==> src/rtl/uart_baud_gen_frac.sv <==
// Fractional-N oversample tick generator for the UART: os_tick at eff + a_frac/2^FRAC_W clocks,
// with bit-rate and mid-bit strobes derived from an oversample counter.
module uart_baud_gen_frac #(
   parameter int                 DIV_W            = 16,
   parameter int                 FRAC_W           = 8,
   parameter int                 OVERSAMPLE       = 16,
   parameter logic [DIV_W-1:0]   DEFAULT_DIV_INT  = DIV_W'(27),
   parameter logic [FRAC_W-1:0]  DEFAULT_DIV_FRAC = FRAC_W'(0)
) (
   input  logic              clk,
   input  logic              reset_n,
   input  logic              en,
   input  logic [DIV_W-1:0]  div_int,
   input  logic [FRAC_W-1:0] div_frac,
   input  logic              div_load,
   input  logic              resync,
   output logic              os_tick,
   output logic              bit_tick,
   output logic              mid_tick,
   output logic              div_pending
);

   localparam int OS_W = (OVERSAMPLE > 1) ? $clog2(OVERSAMPLE) : 1;

   logic [DIV_W-1:0]  cnt;
   logic [FRAC_W-1:0] acc;
   logic              long_p;
   logic [OS_W-1:0]   os_cnt;
   logic [DIV_W-1:0]  a_int;
   logic [FRAC_W-1:0] a_frac;
   logic [DIV_W-1:0]  s_int;
   logic [FRAC_W-1:0] s_frac;
   logic              pend;

   logic [DIV_W-1:0]  eff;
   logic [DIV_W:0]    period_m1;
   logic              apply;
   logic              os_wrap;
   logic [FRAC_W:0]   acc_sum;

   // Divisors below 2 would make the period degenerate, so they clamp to 2.
   assign eff       = (a_int < DIV_W'(2)) ? DIV_W'(2) : a_int;
   assign period_m1 = {1'b0, eff} + (DIV_W+1)'(long_p) - (DIV_W+1)'(1);
   assign acc_sum   = {1'b0, acc} + {1'b0, a_frac};
   assign os_wrap   = (os_cnt == OS_W'(OVERSAMPLE-1));

   // A resync cycle restarts the phase, so it never produces a strobe itself.
   assign os_tick     = en & ~resync & ({1'b0, cnt} == period_m1);
   assign bit_tick    = os_tick & os_wrap;
   assign mid_tick    = os_tick & (os_cnt == OS_W'(OVERSAMPLE/2-1));
   assign div_pending = pend;

   // A pending divisor lands on a period boundary, immediately when stalled, or on resync.
   assign apply = pend & (os_tick | ~en | resync);

   // Shadow/active divisor registers; resync with a fresh load bypasses the shadow.
   always_ff @(posedge clk or negedge reset_n) begin
      if (!reset_n) begin
         s_int  <= DEFAULT_DIV_INT;
         s_frac <= DEFAULT_DIV_FRAC;
         a_int  <= DEFAULT_DIV_INT;
         a_frac <= DEFAULT_DIV_FRAC;
         pend   <= 1'b0;
      end else begin
         if (div_load) begin
            s_int  <= div_int;
            s_frac <= div_frac;
         end
         if (resync && div_load) begin
            a_int  <= div_int;
            a_frac <= div_frac;
         end else if (apply) begin
            a_int  <= s_int;
            a_frac <= s_frac;
         end
         if (div_load)
            pend <= ~resync;
         else if (apply)
            pend <= 1'b0;
      end
   end

   // Period counter, fractional accumulator and oversample counter.
   always_ff @(posedge clk or negedge reset_n) begin
      if (!reset_n) begin
         cnt    <= '0;
         acc    <= '0;
         long_p <= 1'b0;
         os_cnt <= '0;
      end else if (resync) begin
         cnt    <= '0;
         acc    <= '0;
         long_p <= 1'b0;
         os_cnt <= '0;
      end else if (os_tick) begin
         cnt <= '0;
         if (apply) begin
            acc    <= '0;
            long_p <= 1'b0;
         end else begin
            {long_p, acc} <= acc_sum;
         end
         os_cnt <= os_wrap ? '0 : os_cnt + OS_W'(1);
      end else if (en) begin
         cnt <= cnt + DIV_W'(1);
      end
   end

endmodule

==> config.mk <==
export PLATFORM = asap7
export DESIGN_NAME = uart_baud_gen_frac
export DESIGN_NICKNAME = d
export VERILOG_FILES = /design/src/rtl/uart_baud_gen_frac.sv
export SDC_FILE = /design/constraint.sdc
export NUM_CORES = 1
export LEC_CHECK = 0
export ABC_AREA = 1
export ABC_CLOCK_PERIOD_IN_PS = 1000
export BUFFER_PORTS_ARGS = -buffer_cell BUFx2_ASAP7_75t_R
export CELL_PAD_IN_SITES_DETAIL_PLACEMENT = 1
export CELL_PAD_IN_SITES_GLOBAL_PLACEMENT = 1
export CORE_MARGIN = 1
export CORE_UTILIZATION = 50
export CORNER = WC
export DETAILED_ROUTE_END_ITERATION = 6
export PLACE_DENSITY_LB_ADDON = 0.15
export SLEW_MARGIN = 20
export SYNTH_ARGS = -nofsm -noshare
export SYNTH_HDL_FRONTEND = slang
export SYNTH_SLANG_ARGS = --single-unit
==> constraint.sdc <==
# times in ps, capacitances in fF
create_clock -name clk -period 1000 [get_ports clk]
set_input_delay 200 -clock clk [delete_from_list [all_inputs] [get_ports clk]]
set_output_delay 200 -clock clk [all_outputs]
set_load 5 [all_outputs]
; After elaboration in Yosys (flattened, before gate mapping)
; Cells that the tools add are included.
[word_totals]
register_bits = 78
latch_bits = 0
ramBits = 0
romBits = 0
inputBits = 29
out_inout_bits = 4
elab_cells = 51
memories = 0
[op_classes]
add_sub_neg = 5
multipliers = 0
div = 0
order_cmp = 1
n_eq_ne = 3
shift = 0
mux = 19
n_bitwise = 9
reduce_logical = 5
[ops]
columns = operator, count
row1 = $mux 16, 6
row2 = $mux 8, 5
row3 = $add 16x1->17, 1
row4 = $eq 16x17->1, 1
row5 = $sub 17x1->17 const B, 1
row6 = $add 16x1->16 const B, 1
row7 = $lt 16x2->1 const B, 1
row8 = $mux 4, 3
row9 = $add 8x8->9, 1
row10 = $reduce_bool 2->1, 3
row11 = $and 1x1->1, 5
row12 = $mux 1, 5
row13 = $add 4x1->4 const B, 1
row14 = $eq 4x3->1 const B, 1
row15 = $eq 4x4->1 const B, 1
row16 = $reduce_bool 3->1, 1
row17 = $not 1->1, 2
row18 = $or 1x1->1, 2
row19 = $logic_and 1x1->1, 1

; Depth between registers and ports, before layout
; Gate-level depths: netlist (run 1).
[logic_depth]
word_depth = 12
ltp_mapped = 20
mapped_depth_nobuf = 18

; Worst setup path before layout (run 1)
; No wires, ideal clock.
[synth_path]
path_type = reg-to-output
from = register a_int[8]
to = output bit_tick
t_arrival_ps = 730.7
required_time_ps = 800.0
slack_ps = 69.3
stages_incl_launch_ff = 18
n_path_buf = 0
cell_sequence = DFFASRHQNx1 -> NAND2x2 -> NOR2x1 -> NAND2x1 -> NOR2x1 -> OAI21x1 -> NOR3x2 -> NAND3x2 -> INVx2 -> AOI21x1 -> NOR2x1 -> NAND2x1 -> NOR2x1 -> NAND2x1 -> NOR2x1 -> NAND2x1 -> NOR2x1 -> AND2x2
[synth_between]
elab_chain_len = 7
[synth_lines]
columns = item, line
row1 = start: declaration, 29  ; logic [DIV_W-1:0] a_int;
row2 = start signal: assignment, 70  ; a_int <= div_int;
row3 = start signal: assignment, 73  ; a_int <= s_int;
row4 = $lt 16x2->1, 42  ; assign eff = (a_int < DIV_W'(2)) ? DIV_W'(2) : a_int;
row5 = $mux 16 (*), 42
row6 = $add 16x1->17 (*), 43  ; assign period_m1 = {1'b0, eff} + (DIV_W+1)'(long_p) - (DIV_W+1)'(1);
row7 = $sub 17x1->17 (*), 43
row8 = $eq 16x17->1 (*), 48  ; assign os_tick = en & ~resync & ({1'b0, cnt} == period_m1);
row9 = $and 1x1->1 (*), 48
row10 = $and 1x1->1 (*), 49  ; assign bit_tick = os_tick & os_wrap;
row11 = end: declaration, 18  ; output logic bit_tick,
; Every way passes the cells marked *; elsewhere a longest branch is shown, timed or not.

; Final worst setup path (run 1)
[layout_path]
from = register a_int[2]
to = output mid_tick
[layout_between]
elab_chain_len = 7
[layout_lines]
columns = item, line
row1 = $lt 16x2->1, 42
row2 = $mux 16 (*), 42
row3 = $add 16x1->17 (*), 43
row4 = $sub 17x1->17 (*), 43
row5 = $eq 16x17->1 (*), 48
row6 = $and 1x1->1 (*), 48
row7 = $and 1x1->1 (*), 50  ; assign mid_tick = os_tick & (os_cnt == OS_W'(OVERSAMPLE/2-1));
row8 = end: declaration, 19  ; output logic mid_tick,
; Marked as above.

==> results of run 1 <==
-- flip-flops by register name, indices dropped and copies added (netlist names) --
name,flops
s_frac,8
long_p,1
s_int,16
div_pending,1
cnt,16
a_int,16
acc,8
os_cnt,4
a_frac,8
-- power groups by stage --
stage                     Combinational, mW  Sequential, mW  Clock [mW]
after global routing                 0.0948          0.0722      0.0528
after floorplan                      0.0734          0.0723           0
after global placement               0.0800          0.0740           0
after detailed placement             0.0816          0.0744           0
final                                0.0897          0.0716      0.0498
after CTS                            0.0872          0.0715      0.0508
-- placed cells by master, fill, tap and decap left out, types with 4 or more instances in the layout --
cell type    count
BUFx4            9
AO22x1           8
AO21x1          53
AND2x2          13
BUFx3           12
OR3x1            6
BUFx2           59
INVx1           65
BUFx6f           5
OA21x2           7
NOR2x2           4
OAI22x1          4
NAND2x2         47
AOI21x1         16
TIEHIx1         78
NOR3x1           4
NOR2x1          86
XOR2x2          24
AND3x1           9
NAND3x1         11
XNOR2x2          7
DFFASRHQNx1     78
OAI21x1         60
NAND2x1         50
-- worst max-delay path by stage --
stage	endpoint	depth (start not counted)
global route	mid_tick	18
global placement	mid_tick	18
detailed placement	mid_tick	18
floorplan	bit_tick	17
finish	mid_tick	20
CTS	mid_tick	18
-- per-layer routing --
metal | vias to the layer above | routed length [um]
M2 | 3027 | 644
M7 | - | 0
M4 | 27 | 89
M3 | 207 | 778
M5 | 0 | 31
M6 | 0 | 0
M1 | 2096 | -
-- timing repair --
item	in CTS	in global routing
setup buffers	24	9
gates resized for setup	7	18
cloned	0	0
pin swaps	10	11
setup endpoints to repair	3	3
-- Yosys cell counts, drive strengths merged (8+ instances only) --
library cell,number,area share [%]
AND2,14,1.6
AND3,9,0.96
AO21,53,5.7
AO22,8,1.3
AOI21,16,2.3
BUF,24,2.7
DFFASRHQN,78,36
INV,68,3.7
NAND2,97,13
NAND3,14,3.2
NOR2,90,9.6
OAI21,60,8.6
XOR2,24,4.7
-- layout make-up --
class	count	area share [%]
inverter	68	3.200
tap	94	2.907
clock buffer	11	1.407
timing repair buffer	78	6.694
multi-input combinational	423	50.31
tie	78	3.618
clock inverter	5	0.5102
sequential	78	31.35
-- worst max-delay path: cells and delay by family, from the launching register on --
family | cells | cell delay (ps)
AO/OA/AOI/OAI | 2 | 49
AND/OR/NAND/NOR | 14 | 371
flip-flops | 1 | 122
XOR/XNOR | 1 | 43
buffers and inverters | 3 | 106
-- stage by stage --
stage | util (%) | total power, mW | hold WS, ps | worst slack, ps | std cells
floorplan | - | 0.1457 | 83.75 | 69.30 | 671
global placement | 55.09 | 0.1540 | 86.51 | 73.64 | 786
detailed placement | 55.09 | 0.1560 | 90.83 | 54.80 | 786
CTS | 57.53 | 0.2096 | 90.30 | 1.225 | 826
global route | 58.31 | 0.2198 | 94.18 | -24.76 | 835
finish | 58.31 | 0.2111 | 88.55 | 8.607 | 835
-- cell families (layout without fill, tap and decap cells) --
group | after synthesis | after routing | synth area share, %
simple gates | 240 | 240 | 31.19
fa+ha+maj | 3 | 3 | 0.5703
other cells | 1 | 78 | 0.05347
xor+xnor | 31 | 31 | 6.077
buf+inv | 92 | 162 | 6.380
compound gates | 149 | 149 | 19.59
flops | 78 | 78 | 36.14
==> results.yml, run 1 <==
grt:
  track_usage_pct: 9.272
  grt_pass1_vias: 5266
  busiest_layer: "M2"
  use_m2_pct: 22.55
  grt_max_degree: 51
  grt-ovfl-total: 0
  grt_pass1_wl_um: 2558
  m4_usage_pct: 1.920
  grt_use_m3_pct: 18.32
pwr:
  internal-power_mw: 0.1227
  pwr-share-clk_pct: 23.6
  power.leakage_nw: 866.4
  p_sw_mw: 0.08757
  ir_worst_vdd_v: 0.0008225
  power_density_nw_per_um2: 2239
  combPwrFrac_pct: 42.5
  seqPwrFrac_pct: 33.9
  switching_share_pct: 41.47
sta:
  slew_headroom_pct: 35.97
  rsz0062_at_grt: "true"
  hold_violations: 0
  fin_worst_skew_ps: 8.260
  maxSlewViolCount: 0
  finalCriticalPeriod_ps: 991.4
  tns_ps: 0
  min_period_over_period_pct: 99.14
  finalSetupViolations: 0
  worst_pin_slew_ps: 204.9
  fmaxAchievable_ghz: 1.009
critical_path:
  crit_path_start: "a_int[2]$_DFFE_PN0P_"
  r2r_setup_slack_ps: 139
  cp-start-kind: "flip-flop"
  worst-setup-path-type: "reg -> out"
  worstReg2RegEnd: "a_int[11]$_DFFE_PN0P_"
  timing.rr.start: "a_int[2]$_DFFE_PN0P_"
  ff2ff_path_depth: 21
  crit_path_top_delay_cell: "DFFASRHQNx1"
  cpMostUsedCell: "NOR2x1"
  cp_max_fo: 4
  worstPathCellList: "NAND2x2 > NOR2x1 > NAND2x2 > OAI21x1 > BUFx3 > BUFx6f > XNOR2x2 > NOR2x1 > OAI21x1 > NOR2x1 > NAND2x1 > NOR2x1 > NAND2x1 > NOR2x1 > NAND2x1 > NOR2x1 > NAND2x1 > NOR2x1 > AND2x2 > BUFx6f"
  slowest_delay_ps: 122
  crit_arrival_ps: 791
  required_ps: 800
  critical_path.endpoint_type: "output port"
finish:
  stdcell_area_um2: 94.30
  drive_above_1_share_pct: 28.07
  area_growth_pct: 15.27
  finalNetCount: 766
  regArea_um2: 29.57
  diodes: 0
  multi_input_area_um2: 47.44
  fillers: 1208
cts:
  h-tree-depth: 3
  cts_tree: "built"
  cts.sinks: 78
  root_buffer: "BUFx4"
  clk_latency_ps: 97
  cts_buffers: 9
  clockBufferDepth: 2
  clk_pin_slew_ps: 41
  post_cts_hold_buffer_count: 0
routing:
  routed_via_density: 6.416
  drt-total-wl_um: 1543
  drtAntennaViolNets: 0
  wl_per_cell_um: 1.848
  remaining_drc_errors: 0
  num_vias: 5357
  drtIter0Drc: 105
  drt_first_pass_iters: 4
synthesis:
  async_reset_ff_share_pct: 100.0
  synth-seq-cells: 78
  avgSynthCellArea_um2: 0.1377
  yosysUniqueCellTypes: 33
  ys_warn_count: 1
  syn_area_um2: 81.81
  synth_cells: 594
  synth_ff_type: "DFFASRHQNx1"
  ys_seq_area_share_pct: 36.14
floorplan:
  initial_core_util_pct: 50.59
  pin_count: 33
  core_um2: 161.7
  fp.dieW_um: 14.79
  die_h_um: 14.79
  floorplan.rows: 47
  die_area_um2: 218.8
placed_design:
  hpwl_um: 1171
  placedInstanceArea_um2: 89.10
  place.gp.congestion: 0.5685
  port_buffers: 32
worst_hold_path:
  hold_class: "reg -> reg"
  min-delay-start: "os_cnt[3]$_DFFE_PN0P_"
  hold_end: "os_cnt[3]$_DFFE_PN0P_"
  hold_depth: 1
run_status:
  outcome: "finished, final reports clean"
flow_run:
  maxCapViolations: 0
No activity file was read; power rests on OpenSTA's default activity.
==> inputs of run 2 (changes only) <==
CORE_ASPECT_RATIO = 0.7   (was not set)
GPL_TIMING_DRIVEN = 0   (was not set)
SETUP_SLACK_MARGIN = 15.0   (was not set)
==> run 2 against run 1 <==
  * Sequential power is 0.7% lower
  * Flip-flop and latch count stayed put
  * Register-to-register slack improved by 32 ps
  * Cell area rose by 2.8%
  * Total power increased by 2.1%
  * Largest cell class unchanged
  * Largest power group unchanged
==> results.yml, run 2 (synthesis results as in run 1) <==
run_status:
  outcome: "finished, final reports clean"
grt:
  grt-ovfl-total: 0
  grt_max_degree: 31
  grt_pass1_wl_um: 2659
  grt_pass1_vias: 5377
  track_usage_pct: 9.377
pwr:
  finalPower_mw: 0.2155
  combPwrFrac_pct: 45.2
  pwr-share-clk_pct: 21.8
  ir_worst_vdd_v: 0.0009043
  p_sw_mw: 0.08639
  power_density_nw_per_um2: 2224
  internal-power_mw: 0.1282
  seqPwrFrac_pct: 33.0
  power.leakage_nw: 914.6
  switching_share_pct: 40.09
sta:
  maxSlewViolCount: 0
  tns_ps: 0
  hold_violations: 0
  hold_slack_ps: 86.48
  finalCriticalPeriod_ps: 963.9
  fin_worst_skew_ps: 6.233
  worst_pin_slew_ps: 156.3
  rsz0062_at_grt: "true"
  min_period_over_period_pct: 96.39
  fmaxAchievable_ghz: 1.037
  slew_headroom_pct: 51.16
  finalSetupViolations: 0
cts:
  h-tree-depth: 3
  cts.sinks: 78
  clk_pin_slew_ps: 35
  post_cts_hold_buffer_count: 0
  clk_latency_ps: 94
  cts_buffers: 9
  root_buffer: "BUFx4"
  clockBufferDepth: 2
  cts_tree: "built"
placed_design:
  placedInstanceArea_um2: 90.40
  place.gp.congestion: 0.5676
  port_buffers: 31
  hpwl_um: 1259
flow_run:
  maxCapViolations: 0
finish:
  final_common_cell: "BUFx2"
  fillers: 1186
  drive_above_1_share_pct: 30.99
  stdcell_area_um2: 96.90
  diodes: 0
  area_growth_pct: 18.45
  mostFrequentLayoutCells: "BUFx2 (87), NOR2x1 (82), DFFASRHQNx1 (78), TIEHIx1 (78), INVx1 (66)"
  finalNetCount: 795
  multi_input_area_um2: 47.68
  regArea_um2: 29.57
  fin_util_pct: 60.43
  largestRegisters: "a_int (16), cnt (16), s_int (16)"
routing:
  dr_wl_m4_um: 107
  drt_first_pass_iters: 4
  dr_wl_m3_um: 840
  num_vias: 5515
  remaining_drc_errors: 0
  routed_via_density: 6.519
  drtIter0Drc: 49
  drtAntennaViolNets: 0
  wl_per_cell_um: 1.956
  wl_m2_um: 688
  drt-total-wl_um: 1655
floorplan:
  initial_core_util_pct: 51.02
  core_um2: 160.4
  floorplan.rows: 39
  die_h_um: 12.70
  pin_count: 33
  die_area_um2: 219.6
  fp.dieW_um: 17.29
critical_path:
  cp-start-kind: "flip-flop"
  worst-setup-path-type: "reg -> out"
  crit_arrival_ps: 764
  critical_path.endpoint_type: "output port"
  cp_max_fo: 5
  required_ps: 800
worst_hold_path:
  hold_class: "reg -> reg"
[run 2: worst max-delay path, cell delays in order, from the launching register on]
cell and delay, ps:
DFFASRHQNx1 112, BUFx3 42, BUFx2 31, BUFx2 33, INVx1 36, NOR2x2 41
NAND3x1 65, OAI21x1 30, AOI21x1 24, NOR2x1 26, NAND3x1 25, NOR2x1 30
NAND2x1 33, NOR2x2 26, NAND2x2 24, NOR2x1 22, AND2x2 34, BUFx3 35
[run 2: metal layers]
layer | up-vias | track usage (%) | part of all wire [%]
M7 | - | 0 | 0
M1 | 2152 | - | -
M3 | 189 | 19.01 | 51
M6 | 0 | 0 | 0
M2 | 3158 | 22.68 | 42
M4 | 16 | 2.670 | 6.5
M5 | 0 | 1.412 | 1.1
[run 2: per-stage QoR]
stage | setup slack, ps | cells
3_3_place_gp | -20.77 | 780
4_1_cts | 17.40 | 832
6_report | 36.13 | 846
5_1_grt | -1.299 | 846
3_5_place_dp | -30.28 | 782
2_1_floorplan | 69.30 | 671
[run 2: what timing repair did]
action,4_1_cts,5_1_grt
gates cloned,0,0
endpoints found under the hold margin,0,0
setup endpoints to repair,3,3
gates resized for setup,12,7
setup buffers,36,14
pin swaps,16,19
[run 2: power by group through the flow]
stage	logic [mW]	clock network (mW)	registers [mW]
after floorplan	0.0734	0	0.0723
after global placement	0.0814	0	0.0738
after detailed placement	0.0839	0	0.0741
after CTS	0.0933	0.0477	0.0710
after global routing	0.102	0.0497	0.0716
final	0.0974	0.0469	0.0711
[run 2: layout make-up]
cell class,count,share of cell area [%]
Clock inverter,2,0.1806
Tap cell,78,2.347
Tie cell,78,3.521
Inverter,68,3.100
Timing Repair Buffer,83,7.222
Clock buffer,12,1.550
Multi-Input combinational cell,423,49.20
Sequential cell,78,30.51
Buffer,24,2.362
[run 2: path summary, 6_finish.rpt]
| kind | to | from | slack [ps] | cells after the start |
|---|---|---|---|---|
| max in group asynchronous | cnt[4]$_DFFE_PN0P_ | reset_n | 783 | 2 |
| setup / recovery | mid_tick | a_int[2]$_DFFE_PN0P_ | 36 | 17 |
| hold reg to reg | os_cnt[3]$_DFFE_PN0P_ | os_cnt[3]$_DFFE_PN0P_ | 86 | 1 |
| hold / removal | os_cnt[3]$_DFFE_PN0P_ | os_cnt[3]$_DFFE_PN0P_ | 86 | 1 |
| min in group asynchronous | s_frac[3]$_DFFE_PN0P_ | reset_n | 105 | 1 |
| setup reg to reg | a_int[7]$_DFFE_PN0P_ | a_int[2]$_DFFE_PN0P_ | 170 | 19 |
==> inputs of run 3 (changes only) <==
--- a/config.mk
+++ b/config.mk
@@ -7,3 +7,2 @@
 export LEC_CHECK = 0
-export ABC_AREA = 1
 export ABC_CLOCK_PERIOD_IN_PS = 1000
==> constraint.sdc (replaced) <==
# times in ps, capacitances in fF
create_clock -name clk -period 1000 [get_ports clk]
set_input_delay 150 -clock clk [delete_from_list [all_inputs] [get_ports clk]]
set_output_delay 150 -clock clk [all_outputs]
set_load 5 [all_outputs]
==> run 3 against run 2 <==
  * Sequential share of layout area up 3.8 points
  * First-iteration DRC count rose by 65%
  * Largest power group is now registers
  * Synthesized cell count is 7.6% lower
==> results.yml, run 3 <==
run_status:
  outcome: "finished, final reports clean"
pwr:
  power.leakage_nw: 838.6
  power_density_nw_per_um2: 1889
  ir_worst_vdd_v: 0.0007667
sta:
  fin_worst_skew_ps: 6.643
  finalCriticalPeriod_ps: 964.2
  min_period_over_period_pct: 96.42
  hold_slack_ps: 52.34
  slew_headroom_pct: 68.24
  fmaxAchievable_ghz: 1.037
  worst_pin_slew_ps: 101.6
  maxSlewViolCount: 0
  tns_ps: 0
  hold_violations: 0
  rsz0062_at_grt: "true"
  finalSetupViolations: 0
synthesis:
  synth_top_area_share_pct: 39.23
  ys_seq_area_share_pct: 39.23
  synth_ff_type: "DFFASRHQNx1"
  async_reset_ff_share_pct: 100.0
  ys_warn_count: 1
  synth_common_cells: "DFFASRHQNx1 (78), AO21x1 (63), NOR2x1 (57), NAND2x1 (51), INVx1 (39)"
  synth-seq-cells: 78
  yosysMostFrequentCell: "DFFASRHQNx1"
  synthTopCellsByArea: "DFFASRHQNx1 (39%), AO21x1 (7.3%), NOR2x1 (6.6%)"
  yosysUniqueCellTypes: 39
  synth_top_area_cell: "DFFASRHQNx1"
  avgSynthCellArea_um2: 0.1373
  synth_cells: 549
  syn_area_um2: 75.36
cts:
  cts_resized: 0
  clockBufferDepth: 2
  cts_buffers: 9
  root_buffer: "BUFx4"
  h-tree-depth: 3
  clk_pin_slew_ps: 36
  cts_tree: "built"
  cts.sinks: 78
  clk_latency_ps: 95
grt:
  grt_use_m3_pct: 20.02
  use_m2_pct: 24.26
  grt_pass1_vias: 5182
  m4_usage_pct: 2.924
  busiest_layer: "M2"
  track_usage_pct: 10.06
  grt-ovfl-total: 0
  grt_max_degree: 35
  grt_pass1_wl_um: 2637
critical_path:
  worst-setup-path-type: "reg -> out"
  required_ps: 850
  crit_arrival_ps: 814
  crit_path_top_delay_cell: "OR5x1"
  cpMostUsedCell: "BUFx6f"
  slowest_delay_ps: 101
  worstPathCellList: "BUFx6f > AND4x1 > BUFx6f > AND4x2 > BUFx6f > OR2x2 > XNOR2x2 > OR5x1 > OR5x1 > BUFx3 > BUFx6f > INVx1 > BUFx2"
  cp-start-kind: "flip-flop"
  cp_max_fo: 10
  critical_path.endpoint_type: "output port"
routing:
  drtIter0Drc: 81
  routed_via_density: 7.132
  wl_per_cell_um: 2.142
  drt-total-wl_um: 1626
  num_vias: 5413
  remaining_drc_errors: 0
  drtAntennaViolNets: 0
  drt_first_pass_iters: 4
finish:
  mostFrequentLayoutCells: "DFFASRHQNx1 (78), TIEHIx1 (78), BUFx2 (69)"
  multi_input_area_um2: 40.75
  area_growth_pct: 14.18
  regArea_um2: 29.57
  fin_util_pct: 58.86
  diodes: 0
  finalNetCount: 711
  drive_above_1_share_pct: 29.05
  largestRegisters: "a_int (16), cnt (16), s_int (16)"
  fillers: 1088
floorplan:
  die_h_um: 12.27
  core_um2: 146.2
  initial_core_util_pct: 51.55
  floorplan.rows: 37
  die_area_um2: 204.6
  pin_count: 33
  fp.dieW_um: 16.67
placed_design:
  hpwl_um: 1252
  place.gp.congestion: 0.5604
  port_buffers: 30
flow_run:
  maxCapViolations: 0
worst_hold_path:
  hold_class: "in -> async"
run 3: changes by cell type in the layout (fill, tap and decap cells not counted), sizes merged, moves of 15 or more:
| cell | delta |
|---|---|
| AND3 | +15 |
| BUF | -27 |
| INV | -27 |
| NAND2 | -46 |
| NOR2 | -32 |
| OA21 | +25 |
| OAI21 | -53 |
| OR3 | +17 |
| OR4 | +17 |
| XNOR2 | +20 |
run 3: critical path, delay by kind of cell, from the launching register on:
| kind | cells | cell delay (ps) |
|---|---|---|
| XOR/XNOR | 1 | 59 |
| buffers and inverters | 7 | 244 |
| flip-flops | 1 | 91 |
| AND/OR/NAND/NOR | 5 | 322 |
run 3: power by group:
part,switching [mW],internal [mW]
registers,0.00685,0.0602
clock network,0.0246,0.0162
logic,0.0269,0.0270
run 3: area by class of cell:
| cell class | instances | share of cell area, % |
|---|---|---|
| multi-input cells | 394 | 47.36 |
| flip-flops and latches | 78 | 34.36 |
| repair buffers | 44 | 4.371 |
| tie cells | 78 | 3.965 |
| plain buffers | 36 | 3.761 |
| well taps | 74 | 2.508 |
| inverters | 40 | 2.050 |
| clock buffers | 12 | 1.322 |
| clock inverters | 3 | 0.3050 |
run 3: logic make-up (layout without fill, tap and decap cells):
logic type | Yosys count | in the layout | share of synthesized area, %
and+or+nand+nor | 224 | 224 | 27.88
AOI/OAI and AO/OA | 125 | 125 | 16.77
DFF | 78 | 78 | 39.23
buffers and inverters | 76 | 135 | 6.636
xor gates and xnor gates | 38 | 38 | 8.106
adders and majority gates | 7 | 7 | 1.316
other | 1 | 78 | 0.05804
run 3: per-stage QoR:
step           std cells  power [mW]  area [um^2]  worst slack (ps)
2_1_floorplan        626      0.1117        78.73             197.2
3_3_place_gp         730      0.1199        83.08             135.8
3_5_place_dp         732      0.1215        83.76             132.8
4_1_cts              747      0.1622        85.16             20.42
5_1_grt              759      0.1686        86.05             10.08
6_report             759      0.1625        86.05             35.76
run 3: routing by layer:
metal	up-vias	wire length, um
M1	2054	-
M2	3074	659
M3	258	808
M4	27	132
M5	0	26
M6	0	0
M7	-	0
run 3: final timing paths:
| path | startpoint | cells after the start | slack, ps | end |
|---|---|---|---|---|
| max | a_int[2]$_DFFE_PN0P_ | 13 | 36 | os_tick |
| min | reset_n | 1 | 52 | s_frac[2]$_DFFE_PN0P_ |
| max reg2reg | a_int[2]$_DFFE_PN0P_ | 13 | 221 | acc[1]$_DFFE_PN0P_ |
| min reg2reg | a_frac[0]$_DFFE_PN0P_ | 2 | 112 | a_frac[0]$_DFFE_PN0P_ |
| max in group asynchronous | reset_n | 2 | 844 | a_int[0]$_DFFE_PN1P_ |
| min in group clk | div_int[7] | 2 | 82 | s_int[7]$_DFFE_PN0P_ |
run 3: timing repair:
action | in CTS | in global routing
hold buffers | 0 | 0
setup buffers | 0 | 12
endpoints found under the setup margin | 0 | 2
endpoints found under the hold margin | 0 | 0
